==> src/rtl/axis_pkt_tx.sv <==
// rtl/axis_pkt_tx.sv - AXI-Stream packet transmitter emitting a framed byte-ramp payload per command
module axis_pkt_tx #(
    parameter int DATA_WIDTH = 32,
    parameter int USER_WIDTH = 2,
    parameter int LEN_WIDTH  = 16
) (
    input  logic                    clk,
    input  logic                    rst,
    input  logic                    cmd_valid,
    output logic                    cmd_ready,
    input  logic [LEN_WIDTH-1:0]    cmd_len,
    input  logic [USER_WIDTH-1:0]   cmd_user,
    input  logic [7:0]              cmd_seed,
    output logic [DATA_WIDTH-1:0]   m_data,
    output logic [DATA_WIDTH/8-1:0] m_keep,
    output logic                    m_last,
    output logic [USER_WIDTH-1:0]   m_user,
    output logic                    m_valid,
    input  logic                    m_ready,
    output logic                    busy,
    output logic [15:0]             pkt_count
);
    localparam int B  = DATA_WIDTH / 8;
    localparam int CW = LEN_WIDTH + 1;

    typedef enum logic [0:0] {IDLE, SEND} state_t;
    state_t state_q, state_d;

    logic [LEN_WIDTH-1:0]  len_q;
    logic [CW-1:0]         total_q;
    logic [CW-1:0]         idx_q;
    logic [7:0]            base_q;

    logic [LEN_WIDTH-1:0]  b_len;
    logic [CW-1:0]         b_total;
    logic [CW-1:0]         b_idx;
    logic [7:0]            b_base;
    logic [LEN_WIDTH-1:0]  b_rem;
    logic                  b_last;
    logic [DATA_WIDTH-1:0] b_data;
    logic [B-1:0]          b_keep;

    logic cmd_take;
    logic beat_xfer;
    logic load;
    logic done;

    // One extra bit so the all-ones length does not wrap the beat count.
    function automatic logic [CW-1:0] beats_of(input logic [LEN_WIDTH-1:0] len);
        return ({1'b0, len} + CW'(B - 1)) / CW'(B);
    endfunction

    assign cmd_take  = (state_q == IDLE) && cmd_valid && cmd_ready;
    assign beat_xfer = (state_q == SEND) && m_valid && m_ready;
    assign load      = (cmd_take && (cmd_len != '0)) || (beat_xfer && !m_last);
    assign done      = beat_xfer && m_last;

    // Next beat to register: the first beat of a new command, or the successor of the one on the bus.
    always_comb begin
        if (state_q == IDLE) begin
            b_len   = cmd_len;
            b_base  = cmd_seed;
            b_idx   = '0;
            b_total = beats_of(cmd_len);
        end else begin
            b_len   = len_q;
            b_base  = base_q;
            b_idx   = idx_q + CW'(1);
            b_total = total_q;
        end
        b_last = (b_idx == b_total - CW'(1));
        b_rem  = b_len % LEN_WIDTH'(B);
        b_data = '0;
        b_keep = '0;
        for (int l = 0; l < B; l++) begin
            if (!b_last || (b_rem == '0) || (LEN_WIDTH'(l) < b_rem)) begin
                b_data[8*l +: 8] = b_base + 8'(l);
                b_keep[l]        = 1'b1;
            end
        end
    end

    always_comb begin
        state_d = state_q;
        case (state_q)
            IDLE:    if (cmd_take && (cmd_len != '0)) state_d = SEND;
            SEND:    if (done) state_d = IDLE;
            default: state_d = IDLE;
        endcase
    end

    always_ff @(posedge clk or negedge rst) begin
        if (!rst) begin
            state_q   <= IDLE;
            cmd_ready <= 1'b0;
            busy      <= 1'b0;
            m_valid   <= 1'b0;
            m_last    <= 1'b0;
            m_data    <= '0;
            m_keep    <= '0;
            m_user    <= '0;
            pkt_count <= '0;
            len_q     <= '0;
            total_q   <= '0;
            idx_q     <= '0;
            base_q    <= '0;
        end else begin
            state_q   <= state_d;
            cmd_ready <= (state_d == IDLE);
            busy      <= (state_d == SEND);
            if (cmd_take) begin
                len_q   <= cmd_len;
                total_q <= beats_of(cmd_len);
                m_user  <= cmd_user;
            end
            if (load) begin
                m_valid <= 1'b1;
                m_data  <= b_data;
                m_keep  <= b_keep;
                m_last  <= b_last;
                idx_q   <= b_idx;
                base_q  <= b_base + 8'(B);
            end else if (done) begin
                m_valid   <= 1'b0;
                m_last    <= 1'b0;
                pkt_count <= pkt_count + 16'd1;
            end
        end
    end
endmodule

==> config.mk <==
export PLATFORM = asap7
export DESIGN_NAME = axis_pkt_tx
export DESIGN_NICKNAME = d
export VERILOG_FILES = /design/src/rtl/axis_pkt_tx.sv
export SDC_FILE = /design/constraint.sdc
export NUM_CORES = 1
export LEC_CHECK = 0
export BUFFER_PORTS_ARGS = -buffer_cell BUFx2_ASAP7_75t_R
export CAP_MARGIN = 20
export CORE_ASPECT_RATIO = 1.75
export CORE_UTILIZATION = 60
export CORNER = WC
export CTS_CLUSTER_SIZE = 25
export DETAILED_ROUTE_END_ITERATION = 10
export PLACE_DENSITY = 0.8
export SLEW_MARGIN = 15
export SYNTH_ARGS = -nofsm -noshare
export SYNTH_HDL_FRONTEND = slang
export SYNTH_SLANG_ARGS = --single-unit
==> constraint.sdc <==
# times in ps, capacitances in fF
create_clock -name clk -period 990 [get_ports clk]
set_input_delay 198 -clock clk [delete_from_list [all_inputs] [get_ports clk]]
set_output_delay 198 -clock clk [all_outputs]
set_load 1 [all_outputs]
=== Word level (Yosys, flattened, before mapping) ===
Cells that the tools add are included.

* Bits in registers: 100
* Output and inout port bits: 58

* Add/subtract/negate cells: 8
* $lt $le $gt $ge: 4
* Eq/ne operators: 1
* Muxes and demuxes: 18
* Bitwise logic cells: 3
* Reductions and logical operators: 19

{| class="wikitable"
|+ Operators by type and width
! kind !! number
|-
| 8-bit 2-to-1 mux || 5
|-
| 16-bit by 2-bit adder with 17-bit output, second input constant || 1
|-
| 17-bit by 1-bit adder with 17-bit output, second input constant || 1
|-
| 17-bit == test || 1
|-
| 17-bit 2-to-1 mux || 1
|-
| 17-bit by 1-bit subtractor with 17-bit output, second input constant || 1
|-
| 16-bit by 1-bit adder with 16-bit output, second input constant || 1
|-
| 8-bit by 2-bit adder with 8-bit output, second input constant || 2
|-
| 16-bit zero test || 1
|-
| 16-bit nonzero test || 1
|-
| 15-bit 2-to-1 mux || 1
|-
| 1-bit 2-to-1 mux || 9
|-
| 8-bit by 1-bit adder with 8-bit output, second input constant || 1
|-
| 8-bit by 3-bit adder with 8-bit output, second input constant || 1
|-
| 1-bit logical AND || 7
|-
| 1-bit logical OR || 6
|-
| 1-bit by 2-bit less-than comparator with 1-bit output, first input constant || 2
|-
| 2-bit less-than comparator, first input constant || 2
|-
| 1-bit NOT || 3
|-
| 1-bit zero test || 2
|-
| 2-bit 2-to-1 mux || 1
|-
| 1-bit case mux with 2 select lines || 1
|-
| 2-bit AND reduction || 1
|-
| 2-bit nonzero test || 1
|}

=== Longest topological paths before layout ===
Gate-level depths: netlist (run 1).

* Depth in word-level cells: 8
* Gate-level depth with buffers: 14
* Depth with buffers taken out: 10

=== Least setup slack after synthesis (run 1) ===
No wires, ideal clock.

* Path kind: input to register
* Start: in m_ready
* End: reg pkt_count[15]
* Arrival time: 762.5 ps
* Slack: 193.3 ps
* Stages on the path: 10
* Path buffers: 0
* Cell sequence: INVx1 OR3x1 OR3x1 OR5x1 OR3x1 OR3x1 OR3x1 OR3x1 OR3x1 XNOR2x2

* Cells in the longest elaborated chain, start to end: 5

{| class="wikitable"
|+ Ends and longest elaborated chain
! item !! RTL line !! source
|-
| start: declaration || 19 || <nowiki>input logic m_ready,</nowiki>
|-
| 1-bit logical AND (*) || 54 || <nowiki>assign beat_xfer = (state_q == SEND) && m_valid && m_ready;</nowiki>
|-
| 1-bit logical AND || 55 || <nowiki>assign load = (cmd_take && (cmd_len != '0)) || (beat_xfer && !m_last);</nowiki>
|-
| 1-bit logical OR || 55 ||
|-
| 1-bit NOT (no line) || - ||
|-
| 2-bit AND reduction (no line) (*) || - ||
|-
| end signal: assignment || 126 || <nowiki>pkt_count <= pkt_count + 16'd1;</nowiki>
|-
| end: declaration || 21 || <nowiki>output logic [15:0] pkt_count</nowiki>
|}

Mark *: on every way between the ends. The rest lies on a longest branch, timed or not.
A chain may end at the register's enable or synchronous reset.

=== Worst setup path after layout (run 1) ===
* Start: reg state_q
* End: reg m_data[19]

* Cells in the longest elaborated chain, start to end: 7

{| class="wikitable"
|+ Ends and longest elaborated chain
! item !! RTL line !! source
|-
| start: declaration || 27 || <nowiki>state_t state_q, state_d;</nowiki>
|-
| start signal: assignment || 108 || <nowiki>state_q <= state_d;</nowiki>
|-
| 15-bit 2-to-1 mux || 60 || <nowiki>if (state_q == IDLE) begin</nowiki>
|-
| 17-bit by 1-bit subtractor with 17-bit output || 71 || <nowiki>b_last = (b_idx == b_total - CW'(1));</nowiki>
|-
| 17-bit == test || 71 ||
|-
| 1-bit zero test || 76 || <nowiki>if (!b_last || (b_rem == '0) || (LEN_WIDTH'(l) < b_rem)) begin</nowiki>
|-
| 1-bit logical OR (2 in a row) || 76 ||
|-
| 8-bit 2-to-1 mux || 76 ||
|-
| end signal: assignment || 118 || <nowiki>m_data <= b_data;</nowiki>
|-
| end: declaration || 14 || <nowiki>output logic [DATA_WIDTH-1:0] m_data,</nowiki>
|}

Parallel ways exist; a longest one is shown, timed or not.

==> results of run 1 <==
==> Yosys cell counts (18+ instances only) <==
library cell / count / area (um^2)
AND2x2: 40 / 3.50
AND3x1: 34 / 2.97
AO21x1: 53 / 4.64
AOI21x1: 18 / 2.10
BUFx2: 29 / 2.11
DFFASRHQNx1: 98 / 37.1
INVx1: 79 / 3.46
NAND2x1: 44 / 3.85
NOR2x1: 30 / 2.62
OA21x2: 31 / 3.16
OAI21x1: 20 / 2.33
OAI22x1: 26 / 3.79
OR3x1: 33 / 2.89
XNOR2x2: 48 / 7.70
==> through the flow <==
| step | cells | utilization | hold slack [ps] |
|---|---|---|---|
| finish | 995 | 0.678 | 81.3 |
| global route | 995 | 0.678 | 84.9 |
| CTS | 995 | 0.678 | 82.2 |
| detailed placement | 979 | 0.666 | 82.3 |
| global placement | 979 | 0.666 | 82.0 |
| floorplan | 814 | - | 77.8 |
==> power by group <==
group | switching (uW) | internal [uW]
sequential | 30.1 | 132
combinational | 119 | 126
clock | 33.2 | 18.7
total | 182 | 277
==> flip-flops by register name, summed over array words and instances (netlist names) <==
name,flops
m_valid,1
idx_q,17
base_q,6
state_q,1
pkt_count,16
m_data,32
m_last,1
m_keep,4
cmd_ready,1
len_q,2
total_q,15
m_user,2
==> layer usage <==
layer	up-vias	track usage	part of all wire
M7	-	0	0
M3	361	0.256	0.59
M2	3859	0.203	0.30
M5	0	0.0337	0.032
M4	59	0.0229	0.079
M1	2625	-	-
M6	0	0	0
==> critical path, cell delays in order (launching register included) <==
cell	delay [ps]
DFFASRHQNx1	140
INVx2	91
BUFx2	108
AO221x2	95
AND3x1	63
AND4x2	75
XOR2x1	45
OA22x2	41
AND4x2	57
AND3x1	102
OAI22x1	40
==> final cells by class <==
cell class	count	area, um^2	area share
clock inverter	6	0.816	0.00729
tap	126	3.67	0.0328
sequential	98	37.1	0.332
multi-input combinational	484	54.5	0.487
tie	98	4.29	0.0383
clock buffer	10	1.09	0.00976
timing repair buffer	94	6.98	0.0623
inverter	79	3.47	0.0310
==> worst min path at each step <==
stage / slack, ps / from / cells after the start / end
floorplan: 78 / m_keep[0]$_DFFE_PN0P_ / 1 / m_keep[0]$_DFFE_PN0P_
global placement: 82 / m_keep[0]$_DFFE_PN0P_ / 1 / m_keep[0]$_DFFE_PN0P_
detailed placement: 82 / m_keep[0]$_DFFE_PN0P_ / 1 / m_keep[0]$_DFFE_PN0P_
CTS: 82 / m_keep[0]$_DFFE_PN0P_ / 1 / m_keep[0]$_DFFE_PN0P_
global route: 85 / m_keep[0]$_DFFE_PN0P_ / 1 / m_keep[0]$_DFFE_PN0P_
finish: 81 / m_keep[0]$_DFFE_PN0P_ / 1 / m_keep[0]$_DFFE_PN0P_
==> kinds of logic (layout without fill, tap and decap cells) <==
kind of cell,count (synthesis),count (layout),share of synthesized area
AOI/OAI and AO/OA,174,174,0.203
xor gates and xnor gates,63,63,0.101
buffers and inverters,134,189,0.0872
DFF,98,98,0.370
other,1,98,0.000435
and+or+nand+nor,247,247,0.239
==> flow_metrics.env, run 1 <==
export IMPL_drt_first_pass_iters=3
export IMPL_area_growth_pct=11.5
export IMPL_die_y_um=19.1
export IMPL_path_max_fanout=21
export IMPL_grt_start_max_net_pins=60
export IMPL_setup_violations=0
export IMPL_diodes=0
export IMPL_yosysUniqueCellTypes=46
export IMPL_ys_seq_area_frac=0.370
export IMPL_synthFlopType="DFFASRHQNx1"
export IMPL_worst_slack_ps=115
export IMPL_maxSlewHeadroom=0.203
export IMPL_wl_m2_um=591
export IMPL_criticalPathCategory="reg -> reg"
export IMPL_drv_slew=0
export IMPL_placed_area_um2=110
export IMPL_yosys_warnings=1
export IMPL_synth_area_um2=101
export IMPL_max_freq_mhz=1140
export IMPL_grt_pass1_vias=6475
export IMPL_cts_root_buffer="BUFx4"
export IMPL_critPathArrivalTime_ps=964
export IMPL_drt_wl_total_um=1960
export IMPL_cts_sinks=98
export IMPL_globalRoute_totalOverflow=0
export IMPL_hpwl_um=1500
export IMPL_die_area_um2=225
export IMPL_finalNetCount=894
export IMPL_route_detailed_drc=0
export IMPL_postLayoutCellArea_um2=112
export IMPL_initial_utilization=0.608
export IMPL_gp_congestion=0.532
export IMPL_outcome="complete, no violations"
export IMPL_numCtsBuffers=9
export IMPL_irDropWorstVdd_mv=2.30
export IMPL_ctsLongestPathBuffers=2
export IMPL_route_m4_wl_um=154
export IMPL_skew_ps=8.52
export IMPL_r2r_start="state_q$_DFF_PN0_"
export IMPL_final_cell_mix="98 x DFFASRHQNx1, 98 x TIEHIx1, 90 x BUFx2"
export IMPL_power_uw=461
export IMPL_routed_via_count=6904
export IMPL_synth_avg_cell_area_um2=0.140
export IMPL_cts_hold_fix_buffers=0
export IMPL_synth_ff_latch_count=98
export IMPL_start_kind="register"
export IMPL_drive_above_1_share=0.321
export IMPL_maxCapViolCount=0
export IMPL_power_density_nw_per_um2=4110
export IMPL_r2r_end="m_data[19]$_DFFE_PN0P_"
export IMPL_insertion_delay_ps=100
export IMPL_synth_cells=717
export IMPL_fp_row_count=63
export IMPL_rsz0062_at_grt="false"
export IMPL_finalCritPeriodShare=0.884
export IMPL_cts_setup_buffers=0
export IMPL_p_leak_uw=1.05
export IMPL_numPortBuffers=87
export IMPL_dr_wl_m3_um=1150
export IMPL_worstPathRequired_ps=1079
export IMPL_min_period_ps=875
export IMPL_hold_path_class="reg -> reg"
export IMPL_track_usage=0.107
export IMPL_worst_setup_path_end_kind="register"
export IMPL_ys_async_sr_fraction=1.00
export IMPL_viasPerCell=6.94
export IMPL_finalHoldViolCount=0
export IMPL_dp_slack_ps=59.4
export IMPL_antenna_left=0
export IMPL_drtIter0Drc=113
export IMPL_tns_ps=0
export IMPL_r2r_slack_ps=115
export IMPL_num_io_pins=88
export IMPL_cts_tree="done"
export IMPL_core_area_um2=165
export IMPL_htree_levels=3
export IMPL_worst_slew_pin_slew_ps=255
export IMPL_die_w_um=11.8
export IMPL_wl_per_cell_um=1.96
export IMPL_path_clk_slew_ps=47
export IMPL_worstRegToRegCells=10
export IMPL_setup_worst_path_start="state_q$_DFF_PN0_"
export IMPL_cp_endpoint="m_data[19]$_DFFE_PN0P_"
export IMPL_n_fill_cell=901
export IMPL_grt_first_pass_wirelength_um=3150
export IMPL_cts_resized=0
Note: power is estimated with default switching activity, not from simulation.
==> inputs of run 2 (changes only) <==
- CORE_UTILIZATION: 60 -> 64
- PLACE_DENSITY: 0.8 -> 0.85
- clock period: 990 -> 1030 ps (I/O delays scaled with it)
==> flow_metrics.env, run 2 (synthesis results as in run 1) <==
export IMPL_outcome="complete, no violations"
export IMPL_path_max_fanout=60
export IMPL_finalHoldViolCount=0
export IMPL_ctsLongestPathBuffers=2
export IMPL_r2r_end="pkt_count[15]$_DFFE_PN0P_"
export IMPL_max_freq_mhz=1170
export IMPL_worst_setup_path_end_kind="register"
export IMPL_gp_congestion=0.580
export IMPL_top_regs="m_data x32, idx_q x17, pkt_count x16"
export IMPL_tns_ps=0
export IMPL_finalCritPeriodShare=0.829
export IMPL_grt_pass1_vias=6676
export IMPL_final_cell_mix="98 x DFFASRHQNx1, 98 x TIEHIx1, 91 x BUFx2"
export IMPL_drt_first_pass_iters=4
export IMPL_drtIter0Drc=209
export IMPL_track_usage=0.115
export IMPL_maxSlewHeadroom=0.217
export IMPL_path_clk_slew_ps=40
export IMPL_hold_start="m_keep[0]$_DFFE_PN0P_"
export IMPL_worst_slew_pin_slew_ps=250
export IMPL_criticalPathCategory="reg -> reg"
export IMPL_initial_utilization=0.649
export IMPL_maxCapViolCount=0
export IMPL_routed_via_count=7016
export IMPL_largest_register="m_data"
export IMPL_wl_per_cell_um=2.02
export IMPL_cts_resized=0
export IMPL_numCtsBuffers=9
export IMPL_hold_path_class="reg -> reg"
export IMPL_cts_root_buffer="BUFx4"
export IMPL_dp_slack_ps=85.9
export IMPL_cts_sinks=98
export IMPL_htree_levels=3
export IMPL_numPortBuffers=87
export IMPL_grt_start_max_net_pins=66
export IMPL_power_density_nw_per_um2=3950
export IMPL_n_fill_cell=803
export IMPL_die_area_um2=213
export IMPL_cts_hold_fix_buffers=0
export IMPL_skew_ps=7.30
export IMPL_hold_path_end="m_keep[0]$_DFFE_PN0P_"
export IMPL_worstRegToRegCells=10
export IMPL_diodes=0
export IMPL_r2r_slack_ps=176
export IMPL_viasPerCell=7.10
export IMPL_setup_violations=0
export IMPL_worstPathRequired_ps=1100
export IMPL_fin_util=0.720
export IMPL_p_leak_uw=1.05
export IMPL_area_growth_pct=10.8
export IMPL_die_y_um=18.6
export IMPL_irDropWorstVdd_mv=1.85
export IMPL_start_kind="register"
export IMPL_antenna_left=0
export IMPL_drive_above_1_share=0.319
export IMPL_cts_setup_buffers=0
export IMPL_min_period_ps=854
export IMPL_route_detailed_drc=0
export IMPL_cts_tree="done"
export IMPL_die_w_um=11.5
export IMPL_min_path_cells=1
export IMPL_fp_row_count=61
export IMPL_num_io_pins=88
export IMPL_r2r_start="state_q$_DFF_PN0_"
export IMPL_grt_first_pass_wirelength_um=3230
export IMPL_drv_slew=0
export IMPL_power_uw=440
export IMPL_rsz0062_at_grt="false"
export IMPL_drt_wl_total_um=2000
export IMPL_core_area_um2=155
export IMPL_largest_reg_flops=32
export IMPL_hpwl_um=1550
export IMPL_insertion_delay_ps=98
export IMPL_globalRoute_totalOverflow=0
export IMPL_worst_slack_ps=176
export IMPL_finalNetCount=894
export IMPL_critPathArrivalTime_ps=924
## run 2: cell types whose count changed in the layout (fill, tap and decap cells not counted)
cell / delta
BUFx10: +1
BUFx2: +1
BUFx5: -1
BUFx6f: +1
BUFx8: -1
CKINVDCx6p67: -1
INVx3: -2
INVx4: +2
INVx5: -2
INVx6: -1
## run 2: metal layers
layer	GRT usage	up-vias	routed length (um)
M6	0	0	0
M2	0.216	3866	597
M4	0.0230	71	166
M3	0.278	459	1160
M5	0.0373	0	74
M7	0	-	0
M1	-	2620	-
## run 2: how the worst max path moves through the flow
stage | start | slack [ps] | to
floorplan | m_ready | 225 | pkt_count[15]$_DFFE_PN0P_
global placement | cmd_len[1] | 107 | m_data[11]$_DFFE_PN0P_
CTS | state_q$_DFF_PN0_ | 165 | pkt_count[15]$_DFFE_PN0P_
detailed placement | cmd_len[1] | 86 | m_data[20]$_DFFE_PN0P_
global route | state_q$_DFF_PN0_ | 151 | pkt_count[15]$_DFFE_PN0P_
finish | state_q$_DFF_PN0_ | 176 | pkt_count[15]$_DFFE_PN0P_
## run 2: final cells by class
type	count	area (um^2)	share of cell area
multi-input cells	484	54.5	0.490
tie cells	98	4.29	0.0385
clock inverters	2	0.175	0.00157
clock buffers	11	1.20	0.0107
well taps	122	3.56	0.0319
inverters	79	3.47	0.0312
repair buffers	94	7.01	0.0630
flip-flops and latches	98	37.1	0.334
## run 2: critical path, stage by stage (launching register included)
cell,delay [ps]
DFFASRHQNx1,106
BUFx5,84
OR3x1,88
OR3x1,72
OR5x1,94
OR3x1,66
OR3x1,66
OR3x1,66
OR3x1,73
OR3x1,59
XNOR2x2,46
## run 2: stage by stage
stage                     hold slack, ps  instance area, um^2  cells
final                               82.1                  111    988
after global routing                85.5                  111    988
after CTS                           82.7                  111    988
after detailed placement            82.5                  110    975
after global placement              81.4                  110    975
after floorplan                     77.8                  105    814
## run 2: power by group
group	total (uW)	internal [uW]	switching, uW
registers	156	127	28.9
logic	238	121	116
clock network	44.8	17.1	27.7
total	440	266	173
